### src/rtl/hazard_pkg.sv
// Shared types and defaults for the load-use / memory-stall hazard controller.
package hazard_pkg;

   typedef enum logic [1:0] {
      IDLE       = 2'd0,
      LOAD_STALL = 2'd1,
      MEM_WAIT   = 2'd2,
      FLUSH      = 2'd3
   } hazState_t;

   localparam int REG_AW_DEF   = 5;
   localparam int LOAD_LAT_DEF = 1;
   localparam int CNT_W        = 3;   // wide enough for LOAD_LAT-1 up to 6

endpackage

### src/rtl/hazard_match.sv
// Load-use comparator: the ID instruction reads the register a load in EX
// is about to write. Register 0 never creates a dependency.
module hazard_match
   import hazard_pkg::*;
#(
   parameter int REG_AW = REG_AW_DEF
) (
   input  logic [REG_AW-1:0] idRs,
   input  logic [REG_AW-1:0] idRt,
   input  logic              idUsesRt,
   input  logic [REG_AW-1:0] exRt,
   input  logic              exMemRead,
   output logic              hazard
);

   assign hazard = exMemRead && (exRt != '0) &&
                   ((exRt == idRs) || (idUsesRt && (exRt == idRt)));

endmodule

### src/rtl/hazard_control_unit.sv
// Pipeline hazard controller: load-use bubbles, data-memory freeze and
// taken-branch flush. Optional stall-cycle perf counter is built when the
// macro HAZARD_PERF_CNT_EN is defined.
module hazard_control_unit
   import hazard_pkg::*;
#(
   parameter int REG_AW   = REG_AW_DEF,
   parameter int LOAD_LAT = LOAD_LAT_DEF   // 1..7
) (
   input  logic              clk,
   input  logic              rst_n,
   input  logic [REG_AW-1:0] id_rs,
   input  logic [REG_AW-1:0] id_rt,
   input  logic              id_uses_rt,
   input  logic [REG_AW-1:0] ex_rt,
   input  logic              ex_mem_read,
   input  logic              mem_busy,
   input  logic              ex_branch_taken,
   input  logic              reg_write_in,
   input  logic              mem_write_in,
   output logic              stall_pc,
   output logic              stall_ifid,
   output logic              freeze_all,
   output logic              flush_ifid,
   output logic              reg_write_safe,
   output logic              mem_write_safe
`ifdef HAZARD_PERF_CNT_EN
   ,
   output logic [15:0]       stall_cycles
`endif
);

   // Extra LOAD_STALL cycles after the bubble issued from IDLE.
   localparam logic [CNT_W-1:0] LAT_M1 = CNT_W'(LOAD_LAT - 1);

   hazState_t        state, stateNext, evalState;
   logic [CNT_W-1:0] cnt, cntNext;
   logic             resume, resumeNext;
   logic             hazard;
   logic             stallPc, stallIfid, freezeAll, flushIfid, bubble;

   hazard_match #(.REG_AW(REG_AW)) uMatch (
      .idRs      (id_rs),
      .idRt      (id_rt),
      .idUsesRt  (id_uses_rt),
      .exRt      (ex_rt),
      .exMemRead (ex_mem_read),
      .hazard    (hazard)
   );

   // State, remaining-stall counter and resume flag; reset wins mid-stall.
   always_ff @(posedge clk or negedge rst_n) begin
      if (!rst_n) begin
         state  <= IDLE;
         cnt    <= '0;
         resume <= 1'b0;
      end else begin
         state  <= stateNext;
         cnt    <= cntNext;
         resume <= resumeNext;
      end
   end

   // Next state and stall controls. When memory frees up in MEM_WAIT the
   // cycle is evaluated as the state being resumed, so no idle gap appears
   // between the freeze and the rest of an interrupted load stall.
   always_comb begin
      stateNext  = state;
      cntNext    = cnt;
      resumeNext = resume;
      stallPc    = 1'b0;
      stallIfid  = 1'b0;
      freezeAll  = 1'b0;
      flushIfid  = 1'b0;
      bubble     = 1'b0;
      evalState  = state;
      if (state == MEM_WAIT && !mem_busy)
         evalState = resume ? LOAD_STALL : IDLE;

      if (mem_busy) begin
         freezeAll = 1'b1;
         stallPc   = 1'b1;
         stallIfid = 1'b1;
         stateNext = MEM_WAIT;
         if (state == LOAD_STALL)
            resumeNext = 1'b1;
         else if (state != MEM_WAIT)
            resumeNext = 1'b0;
      end else begin
         resumeNext = 1'b0;
         case (evalState)
            IDLE: begin
               if (ex_branch_taken) begin
                  // ID holds a wrong-path instruction: drop any hazard on it.
                  flushIfid = 1'b1;
                  stateNext = FLUSH;
               end else if (hazard) begin
                  stallPc   = 1'b1;
                  stallIfid = 1'b1;
                  bubble    = 1'b1;
                  cntNext   = LAT_M1;
                  stateNext = (LAT_M1 == '0) ? IDLE : LOAD_STALL;
               end else begin
                  stateNext = IDLE;
               end
            end
            LOAD_STALL: begin
               stallPc   = 1'b1;
               stallIfid = 1'b1;
               bubble    = 1'b1;
               cntNext   = (cnt == '0) ? '0 : cnt - 1'b1;
               stateNext = (cnt <= 1) ? IDLE : LOAD_STALL;
            end
            FLUSH:   stateNext = IDLE;
            default: stateNext = IDLE;
         endcase
      end
   end

   // Reset forces every control low, including the write-enable pass-through.
   assign stall_pc       = rst_n & stallPc;
   assign stall_ifid     = rst_n & stallIfid;
   assign freeze_all     = rst_n & freezeAll;
   assign flush_ifid     = rst_n & flushIfid;
   assign reg_write_safe = rst_n & reg_write_in & ~bubble;
   assign mem_write_safe = rst_n & mem_write_in & ~bubble;

`ifdef HAZARD_PERF_CNT_EN
   // Saturating count of cycles in which the PC is held.
   always_ff @(posedge clk or negedge rst_n) begin
      if (!rst_n)
         stall_cycles <= '0;
      else if (stallPc && stall_cycles != 16'hFFFF)
         stall_cycles <= stall_cycles + 16'd1;
   end
`endif

endmodule

### config.mk
export PLATFORM = asap7
export DESIGN_NAME = hazard_control_unit
export DESIGN_NICKNAME = d
export VERILOG_FILES = /design/src/rtl/hazard_pkg.sv /design/src/rtl/hazard_match.sv /design/src/rtl/hazard_control_unit.sv
export SDC_FILE = /design/constraint.sdc
export NUM_CORES = 1
export LEC_CHECK = 0
export ABC_AREA = 1
export BUFFER_PORTS_ARGS = -buffer_cell BUFx2_ASAP7_75t_R
export CAP_MARGIN = 0
export CORE_MARGIN = 1
export CORE_UTILIZATION = 45
export CORNER = TC
export CTS_CLUSTER_SIZE = 10
export DETAILED_ROUTE_END_ITERATION = 7
export GPL_TIMING_DRIVEN = 0
export PLACE_DENSITY = 0.73
export SYNTH_ARGS = -nofsm -noshare
export SYNTH_HDL_FRONTEND = slang
export SYNTH_SLANG_ARGS = --single-unit
### constraint.sdc
# times in ps, capacitances in fF
create_clock -name clk -period 287 [get_ports clk]
set_input_delay 28.7 -clock clk [delete_from_list [all_inputs] [get_ports clk]]
set_output_delay 28.7 -clock clk [all_outputs]
set_load 3 [all_outputs]
* Yosys cells after proc, flatten, opt, wreduce, memory -nomap -nowiden
Cells that the tools add are included.
** Storage, ports and cells
- Register bits :: 6
- Input bits :: 23
- Output and inout bits :: 6
- Logic and storage cells :: 56
** Cells by class
- Add/sub/neg operators :: 1
- Order comparisons :: 1
- Eq/ne operators :: 9
- Multiplexer cells :: 22
- Bitwise operators :: 9
- Reductions and logical operators :: 11
** Operators by type and width (count)
- two-way mux 1 bit :: 13
- equality test 5 bit :: 2
- two-way mux 3 bit :: 3
- bitwise AND 1 bit :: 7
- two-way mux 2 bit :: 3
- != test 2 bit (second input constant) :: 3
- case mux 3 bit (2 select lines) :: 1
- nonzero test 5 bit :: 1
- equality test 2 x 1 -> 1 bit (second input constant) :: 2
- logical AND 1 bit :: 4
- case mux 2 bit (2 select lines) :: 1
- AND reduction 4 bit :: 1
- less-or-equal comparator 3 x 1 -> 1 bit (second input constant) :: 1
- logical NOT 3 bit :: 1
- != test 3 x 1 -> 1 bit (second input constant) :: 1
- subtractor 3 x 1 -> 3 bit (second input constant) :: 1
- equality test 2 bit (second input constant) :: 1
- logical NOT 2 bit :: 1
- inverter 1 bit :: 2
- case mux 1 bit (2 select lines) :: 1
- nonzero test 2 bit :: 1
- logical NOT 1 bit :: 1
- logical OR 1 bit :: 1

* Depth between registers and ports, before layout
Gate-level depths: netlist (run 1).
- Word-level depth :: 10
- Mapped depth :: 9
- Gate-level depth less buffers :: 8

* Cells and area by module
A second synthesis (run 1) with hierarchy kept.
** Second synthesis, totals
- Cell total of the unflattened synthesis :: 74
- Area, all modules :: 9.652 sq um
** Modules (own cells, without submodules)
- hazard_control_unit :: times used 1, cells each 52, area each 6.809 sq um, seq. area each 2.274 sq um
- hazard_match :: times used 1, cells each 22, area each 2.843 sq um, seq. area each 0.000 sq um

* Least setup slack after synthesis (run 1)
Ideal clock, no wire load.
- Path kind :: register -> output
- From :: register state[1]
- To :: output port stall_pc
- Data arrival time :: 226.1 ps
- Required time :: 258.3 ps
- Setup slack :: 32.2 ps
- Cell stages (with the launch flop) :: 9
- Path buffers :: 1
- Cell sequence :: DFFASRHQNx1 -> INVx1 -> AND3x1 -> AND2x2 -> NOR2x2 -> INVx1 -> AOI21x1 -> AOI21x1 -> BUFx2
** Between the ends
- Longest elaborated chain between the ends :: 7
- Elaborated cells on any way between the ends :: 8
- Classes of those cells :: 2 x eq/ne; 3 x mux; 1 x bitwise; 2 x reduce/logical
** Ends and longest elaborated chain
- from (decl) :: line hazard_control_unit.sv:36 : hazState_t state, stateNext, evalState;
- from (signal assigned) :: line hazard_control_unit.sv:58 : state <= stateNext;
- equality test 2 bit :: line hazard_control_unit.sv:77 : if (state == MEM_WAIT && !mem_busy)
- logical AND 1 bit :: line hazard_control_unit.sv:77
- two-way mux 2 bit * :: line hazard_control_unit.sv:77
- equality test 2 x 1 -> 1 bit / logical NOT 2 bit (equally long branches)
- case mux 1 bit (2 select lines) *
- two-way mux 1 bit *
- bitwise AND 1 bit *
- to (decl) :: line hazard_control_unit.sv:21 : output logic stall_pc,
Mark *: on every way between the ends. The rest lies on a longest branch, timed or not.

* Worst setup path in the final report (run 1)
- From :: register state[1]
- To :: output port mem_write_safe
** Between the ends
- Longest elaborated chain between the ends :: 8
- Elaborated cells on any way between the ends :: 9
- Classes of those cells :: 2 x eq/ne; 3 x mux; 2 x bitwise; 2 x reduce/logical
** Ends and longest elaborated chain
- equality test 2 bit :: line hazard_control_unit.sv:77
- logical AND 1 bit :: line hazard_control_unit.sv:77
- two-way mux 2 bit * :: line hazard_control_unit.sv:77
- equality test 2 x 1 -> 1 bit / logical NOT 2 bit (equally long branches) :: line hazard_control_unit.sv:91 : case (evalState)
- case mux 1 bit (2 select lines) * :: line hazard_control_unit.sv:91
- two-way mux 1 bit * :: line hazard_control_unit.sv:80 : if (mem_busy) begin
- inverter 1 bit * :: line hazard_control_unit.sv:126 : assign mem_write_safe = rst_n & mem_write_in & ~bubble;
- bitwise AND 1 bit * :: line hazard_control_unit.sv:126
- to (decl) :: line hazard_control_unit.sv:26 : output logic mem_write_safe
Marked as above.

==> impl_summary.txt, run 1 <==
----------------------------------------------------
[Run status]
  Outcome ... completed

[Finish]
  Fillcell total ... 153
  Final antenna diode count ... 0
  Net total in the final layout ... 152
  Combined area of the multi-input logic cells ... 7.98 µm²
  Register area ... 2.27 µm²
  Relative area change from synthesis to final layout ... 35.6%
  Utilization after layout ... 63.3%
  Final cell count without fillers ... 163
  Layout cell share with drive strength beyond 1 ... 52.0%

[Worst setup path]
  Arrival time worst endpoint ... 250 ps
  Data required time at the worst endpoint ... 258 ps
  Library cell contributing the largest single delay on the critical path ... DFFASRHQNx1_ASAP7_75t_R
  Peak per-stage delay on the critical path ... 60 ps
  Kind of critical path ... reg -> out
  Series of cell instances along the critical path ... INVx1 -> AND3x1 -> AND2x4 -> NOR2x2 -> AOI21x1 -> NOR2x1 -> BUFx3
  Sum of buffers and inverters on the critical path ... 2
  Startpoint type of the worst setup path ... register
  Critical Path Fanout Max ... 4
  R2R Setup Slk ... 24 ps
  Critical path endpoint category ... output pin
  Cell class contributing the biggest share of worst-path delay ... simple AND/OR/NAND/NOR gates

[Timing]
  Final period utilization ... 97.0%
  Slew of the pin with the lowest slew margin ... 47.1 ps
  Minimum period implied by the final worst setup slack ... 278 ps
  Setup clock skew after layout ... 1.62 ps
  Headroom to the max-slew limit ... 85.3%
  Setup repair after global routing missed its margin ... true
  Setup TNS ... 0 ps
  Fmax ... 3590 MHz
  Total count of hold-check failures in the final report ... 0
  Final number of setup-violating endpoints ... 0
  Post-route setup slack ... 8.74 ps
  Final Max Slew Viols ... 0

[Clocking]
  Root buffer selected by CTS ... BUFx2_ASAP7_75t_R
  Number of clock sinks ... 6
  Clock buffers created by TritonCTS ... 3
  Clk Latency, worst-skew pair ... 35 ps
  Number of H-tree levels ... 1
  Clock transition at the registers of the reported paths ... 12 ps
  Clock tree from TritonCTS ... built
  Bufs on Longest Clock Path ... 2

[Synth]
  Synthesized instance count ... 88
  Unique cell type count in the Yosys netlist ... 25
  Synth warnings ... 1
  Post-synthesis compound-gate area fraction ... 11.9%
  Share of synthesized area occupied by flip-flops and latches ... 20.4%
  #FFs+latches synth ... 6
  Adder-cell area share of the yosys netlist ... 0%
  Fraction of synthesized cell area in xor and xnor cells ... 26.3%
  Mean instance size in the synthesized netlist ... 0.127 µm²
  Simple-gate area share of the yosys netlist ... 32.8%
  Main combinational cell family by area after synthesis ... simple AND/OR/NAND/NOR gates
  Synth Cell Area ... 11.2 µm²

[Drt]
  Starting DRT DRC Count ... 13
  Number of nets still failing antenna checks after routing ... 0
  Total routed wire length on the M2 layer ... 70 µm
  Remaining routing DRC violations ... 0
  Number of optimization iterations in the first detailed-route pass ... 2
  M4 routed wirelength ... 13 µm
  Drt via density ... 4.91
  Via count ... 800
  Wirelength, routed ... 191 µm
  Routed wire per std cell ... 1.17 µm
  Amount of wire on M3 after detailed routing ... 96 µm

[Place]
  Weighted congestion reported at the end of routability-driven placement ... 0.464
  IO buf count ... 25
  HPWL after DPL ... 168 µm
  Worst Setup Slack post-DPL ... 18.0 ps
  Post-Place Cells ... 154

[Run]
  Max-capacitance violation count ... 0

[GRT]
  Global-route wire length before repair ... 332 µm
  Largest net degree at the start of global routing ... 12
  Number of global-route vias before repair ... 816
  Overall routing resource usage ... 5.19%
  Leftover overflow at the end of global routing ... 0

[Power]
  Total leakage power ... 11.4 nW
  Post-layout power ... 0.0984 mW
  Highest ir drop seen on vdd ... 2.28 mV
  PD cells ... 6510 nW/µm²

[Die]
  Die W ... 6.98 µm
  I/O pin count ... 29
  Starting utilization of the core area ... 46.7%
  Core outline area ... 23.9 µm²
  Y dimension of the die ... 6.98 µm
  Die ar. ... 48.7 µm²
  Placement row count ... 18

[Min path]
  Class of the tightest hold or removal check ... in -> async

----------------------------------------------------
## cell type report
type | instances | share of cell area [%]
plain buffers | 3 | 2.12
well taps | 36 | 6.94
tie cells | 6 | 1.74
multi-input cells | 66 | 52.7
repair buffers | 32 | 16.4
clock buffers | 3 | 1.45
inverters | 11 | 3.57
flip-flops and latches | 6 | 15.0
## flip-flops by register name, indices dropped and copies added, names as in the netlist
signal  flops
state       2
resume      1
cnt         3
## synthesized netlist by cell type
cell,count,area (µm²)
AND2x2_ASAP7_75t_R,4,0.350
AND3x1_ASAP7_75t_R,2,0.175
AND4x2_ASAP7_75t_R,1,0.117
AO21x1_ASAP7_75t_R,1,0.0875
AO21x2_ASAP7_75t_R,1,0.102
AOI21x1_ASAP7_75t_R,5,0.583
BUFx2_ASAP7_75t_R,1,0.0729
BUFx3_ASAP7_75t_R,2,0.175
BUFx6f_ASAP7_75t_R,1,0.146
DFFASRHQNx1_ASAP7_75t_R,6,2.27
INVx1_ASAP7_75t_R,10,0.437
INVx4_ASAP7_75t_R,1,0.0875
NAND2x1_ASAP7_75t_R,9,0.787
NAND3x1_ASAP7_75t_R,3,0.481
NOR2x1_ASAP7_75t_R,12,1.05
NOR2x2_ASAP7_75t_R,1,0.146
NOR3x1_ASAP7_75t_R,2,0.321
OA21x2_ASAP7_75t_R,2,0.204
OAI21x1_ASAP7_75t_R,3,0.350
OR2x4_ASAP7_75t_R,1,0.117
OR4x2_ASAP7_75t_R,1,0.117
TIEHIx1_ASAP7_75t_R,1,0.0437
XNOR2x1_ASAP7_75t_R,3,0.525
XNOR2x2_ASAP7_75t_R,6,0.962
XOR2x2_ASAP7_75t_R,9,1.44
## timing repair
action / in CTS / in global routing
pin swaps: 4 / 5
hold buffers: 1 / 0
cloned: 0 / 0
gates resized for setup: 2 / 4
endpoints found under the setup margin: 4 / 4
hold endpoints to repair: 6 / 0
setup buffers: 5 / 1
## power breakdown
group	switching, mW	internal, mW	total, mW
sequential	0.00469	0.0245	0.0292
combinational	0.0229	0.0273	0.0503
clock	0.00832	0.0106	0.0189
total	0.0359	0.0624	0.0984
## final timing paths
| kind | start | endpoint | cells after the start |
|---|---|---|---|
| worst max-delay path | state[1] | mem_write_safe | 7 |
| worst min-delay path | rst_n | state[0] | 2 |
| worst max register to register | state[1] | cnt[1] | 10 |
| worst min register to register | cnt[2] | cnt[2] | 1 |
| max in group asynchronous | rst_n | state[1] | 2 |
| min in group clk | mem_busy | resume | 2 |
## kinds of logic after synthesis
kind of cell	after synthesis
other	1
XOR/XNOR	18
AND/OR/NAND/NOR	36
flip-flops	6
buffers and inverters	15
AO/OA/AOI/OAI	12
## layout by cell type, fill, tap and decap left out
| master | synthesis | layout |
|---|---|---|
| OA21x2_ASAP7_75t_R | 2 | 2 |
| BUFx2_ASAP7_75t_R | 1 | 25 |
| XNOR2x2_ASAP7_75t_R | 6 | 6 |
| XNOR2x1_ASAP7_75t_R | 3 | 3 |
| NOR2x2_ASAP7_75t_R | 1 | 1 |
| NOR2x1_ASAP7_75t_R | 12 | 12 |
| OR4x2_ASAP7_75t_R | 1 | 1 |
| BUFx6f_ASAP7_75t_R | 1 | 1 |
| AND2x2_ASAP7_75t_R | 4 | 3 |
| BUFx3_ASAP7_75t_R | 2 | 12 |
| AND3x1_ASAP7_75t_R | 2 | 2 |
| OAI21x1_ASAP7_75t_R | 3 | 3 |
| DFFASRHQNx1_ASAP7_75t_R | 6 | 6 |
| NAND3x1_ASAP7_75t_R | 3 | 3 |
| AND4x2_ASAP7_75t_R | 1 | 1 |
| XOR2x2_ASAP7_75t_R | 9 | 9 |
| OR2x4_ASAP7_75t_R | 1 | 1 |
| AND2x4_ASAP7_75t_R | 0 | 1 |
| NOR3x1_ASAP7_75t_R | 2 | 2 |
| AOI21x1_ASAP7_75t_R | 5 | 5 |
| INVx4_ASAP7_75t_R | 1 | 1 |
| INVx2_ASAP7_75t_R | 0 | 1 |
| INVx1_ASAP7_75t_R | 10 | 9 |
| NAND2x1_ASAP7_75t_R | 9 | 9 |
| AO21x2_ASAP7_75t_R | 1 | 1 |
| AO21x1_ASAP7_75t_R | 1 | 1 |
| TIEHIx1_ASAP7_75t_R | 1 | 6 |
## through the flow
step	area [µm²]	hold slack, ps
after detailed placement	14.2	31.2
after global placement	14.2	30.9
final	15.1	9.21
after floorplan	11.4	7.54
after global routing	15.1	8.50
after CTS	14.9	8.54
## routing by layer
metal / part of all wire, % / global-route usage [%] / up-vias
M3: 50 / 10.7 / 40
M6: 0 / 0 / 0
M5: 6.3 / 1.74 / 0
M2: 37 / 10.5 / 406
M4: 6.8 / 2.38 / 17
M1: - / - / 337
M7: 0 / 0 / -
Note: power is estimated with default switching activity, not from simulation.
==> run 2, diff against run 1 <==
REMOVE_ABC_BUFFERS = 1   (was not set)
==> impl_summary.txt, run 2 (same netlist as run 1, synthesis figures left out) <==
----------------------------------------------------
[Timing]
  Final period utilization ... 97.3% (+0.32 points)
  Minimum period implied by the final worst setup slack ... 279 ps (+0.931 ps)
  Slew of the pin with the lowest slew margin ... 48.5 ps (+1.46 ps)
  Post-route setup slack ... 7.80 ps (-0.931 ps)
  Total count of hold-check failures in the final report ... 0 (unchanged)
  Final number of setup-violating endpoints ... 0 (unchanged)
  Headroom to the max-slew limit ... 84.8% (-0.46 points)
  Final Max Slew Viols ... 0 (unchanged)
  Fmax ... 3580 MHz (-0.33%)
  Setup repair after global routing missed its margin ... true
  Setup TNS ... 0 ps (unchanged)
  Setup clock skew after layout ... 1.88 ps (+0.256 ps)

[Die]
  Y dimension of the die ... 6.98 µm (unchanged)
  Core outline area ... 23.9 µm² (unchanged)
  Starting utilization of the core area ... 46.7% (unchanged)
  Die W ... 6.98 µm (unchanged)
  I/O pin count ... 29 (unchanged)
  Placement row count ... 18 (unchanged)
  Die ar. ... 48.7 µm² (unchanged)

[Finish]
  Final antenna diode count ... 0 (unchanged)
  Design area ... 14.8 µm² (-2.2%)
  Number of flip-flops under the largest register name ... 3 (unchanged)
  Net total in the final layout ... 150 (-1.3%)
  Relative area change from synthesis to final layout ... 32.5%
  Most flop-heavy register ... cnt
  Fillcell total ... 147 (-3.9%)
  Final cell count without fillers ... 161 (-1.2%)
  Commonest cells after routing, fill and taps aside ... 28 x BUFx2_ASAP7_75t_R, 12 x NOR2x1_ASAP7_75t_R, 9 x INVx1_ASAP7_75t_R, 9 x NAND2x1_ASAP7_75t_R, 9 x XOR2x2_ASAP7_75t_R
  Layout cell share with drive strength beyond 1 ... 51.2% (-0.77 points)
  Top Registers ... cnt x3, state x2, resume x1
  Most frequent standard cell in the layout excluding fill and tap cells ... BUFx2_ASAP7_75t_R

[Power]
  PD cells ... 6560 nW/µm² (+0.88%)
  Post-layout power ... 0.0970 mW (-1.4%)
  Total leakage power ... 10.8 nW (-5.6%)
  Highest ir drop seen on vdd ... 2.36 mV (+3.7%)

[Drt]
  Number of nets still failing antenna checks after routing ... 0 (unchanged)
  Via count ... 798 (-0.25%)
  Starting DRT DRC Count ... 7 (-6)
  Wirelength, routed ... 181 µm (-5.2%)
  Drt via density ... 4.96 (+0.99%)
  Routed wire per std cell ... 1.12 µm (-4.1%)
  Total routed wire length on the M2 layer ... 58 µm (-17%)
  Number of optimization iterations in the first detailed-route pass ... 2 (unchanged)
  Remaining routing DRC violations ... 0 (unchanged)
  Amount of wire on M3 after detailed routing ... 95 µm (-1.0%)
  M4 routed wirelength ... 11 µm (-15%)

[Place]
  Post-Place Cells ... 153 (-0.65%)
  Weighted congestion reported at the end of routability-driven placement ... 0.458 (-1.3%)
  Cell area after placement ... 14.1 µm² (-1.2%)
  Worst Setup Slack post-DPL ... 32.7 ps (+14.7 ps)
  HPWL after DPL ... 162 µm (-4.0%)
  IO buf count ... 28 (+12%)

[Clocking]
  Clock tree from TritonCTS ... built
  Clock transition at the registers of the reported paths ... 13 ps (about the same)
  Root buffer selected by CTS ... BUFx2_ASAP7_75t_R
  Clk Latency, worst-skew pair ... 36 ps (about the same)
  Clock buffers created by TritonCTS ... 3 (unchanged)
  Number of clock sinks ... 6 (unchanged)
  Number of H-tree levels ... 1 (unchanged)
  Bufs on Longest Clock Path ... 2 (unchanged)

[Worst setup path]
  Kind of critical path ... reg -> out
  Library cell contributing the largest single delay on the critical path ... DFFASRHQNx1_ASAP7_75t_R
  Startpoint type of the worst setup path ... register
  Startpoint of the worst-slack reg-to-reg timing path ... state[1]
  Critical Path Fanout Max ... 4 (unchanged)
  Critical path endpoint category ... output pin
  Peak per-stage delay on the critical path ... 70 ps (+11 ps)
  Data required time at the worst endpoint ... 258 ps (about the same)
  R2R Setup Slk ... 29 ps (+5 ps)
  Arrival time worst endpoint ... 251 ps (about the same)
  Number of cells on the worst reg-to-reg path ... 9 (-1)
  Cell repeated most along the worst path ... AND3x1_ASAP7_75t_R
  Series of cell instances along the critical path ... AND3x1 -> AND2x2 -> INVx1 -> AND4x2 -> AND3x1 -> BUFx3
  Endpoint of the most critical register-to-register path ... cnt[1]
  Cell class contributing the biggest share of worst-path delay ... simple AND/OR/NAND/NOR gates
  Sum of buffers and inverters on the critical path ... 2 (unchanged)

[Run]
  Max-capacitance violation count ... 0 (unchanged)

[GRT]
  Overall routing resource usage ... 5.28% (+0.090 points)
  Largest net degree at the start of global routing ... 12 (unchanged)
  Global-route wire length before repair ... 342 µm (+3.0%)
  Number of global-route vias before repair ... 918 (+13%)
  Leftover overflow at the end of global routing ... 0 (unchanged)

[Run status]
  Outcome ... completed

[Min path]
  Class of the tightest hold or removal check ... in -> async

----------------------------------------------------
[run 2: worst max path at each step]
stage	depth (start not counted)	to	from
after floorplan	7	stall_ifid	state[1]
after global placement	7	reg_write_safe	state[1]
after detailed placement	7	mem_write_safe	state[1]
after CTS	8	stall_pc	state[1]
after global routing	6	flush_ifid	state[0]
final	6	flush_ifid	state[0]
[run 2: layout make-up]
class | count | area (µm²) | share of cell area [%]
Multi-Input combinational cell | 66 | 7.92 | 53.6
Inverter | 11 | 0.539 | 3.65
Tie cell | 6 | 0.262 | 1.78
Timing Repair Buffer | 33 | 2.52 | 17.1
Sequential cell | 6 | 2.27 | 15.4
Tap cell | 36 | 1.05 | 7.10
Clock buffer | 3 | 0.219 | 1.48
[run 2: repair_timing]
| action | in CTS | in global routing |
|---|---|---|
| hold endpoints to repair | 6 | 0 |
| hold buffers | 1 | 0 |
| pin swaps | 1 | 4 |
| setup buffers | 2 | 2 |
| resized for setup | 2 | 3 |
| endpoints found under the setup margin | 4 | 4 |
[run 2: worst reg2reg max path: cells and delay by family (launching register included)]
family | cells | stage delay (ps)
AO/OA/AOI/OAI | 1 | 23
buffers and inverters | 3 | 61
AND/OR/NAND/NOR | 5 | 94
flip-flops | 1 | 60
[run 2: stage by stage]
step / utilization, % / hold slack (ps)
detailed placement: 58.9 / 32.0
global placement: 58.9 / 31.2
global route: 61.9 / 8.68
CTS: 61.0 / 8.35
floorplan: - / 7.54
finish: 61.9 / 9.31
[run 2: power by group]
group          leakage [nW]  total [mW]  internal, mW  switching, mW
sequential            0.948      0.0293        0.0245        0.00474
clock                 0.205      0.0191        0.0106        0.00848
combinational          9.66      0.0487        0.0261         0.0226
total                  10.8      0.0970        0.0613         0.0358
[run 2: layer usage]
| layer | up-vias | share of wire (%) | GRT usage, % |
|---|---|---|---|
| M5 | 0 | 8.8 | 2.70 |
| M7 | - | 0 | 0 |
| M6 | 0 | 0 | 0 |
| M2 | 403 | 32 | 9.31 |
| M3 | 38 | 52 | 11.4 |
| M4 | 23 | 6.1 | 2.38 |
| M1 | 334 | - | - |
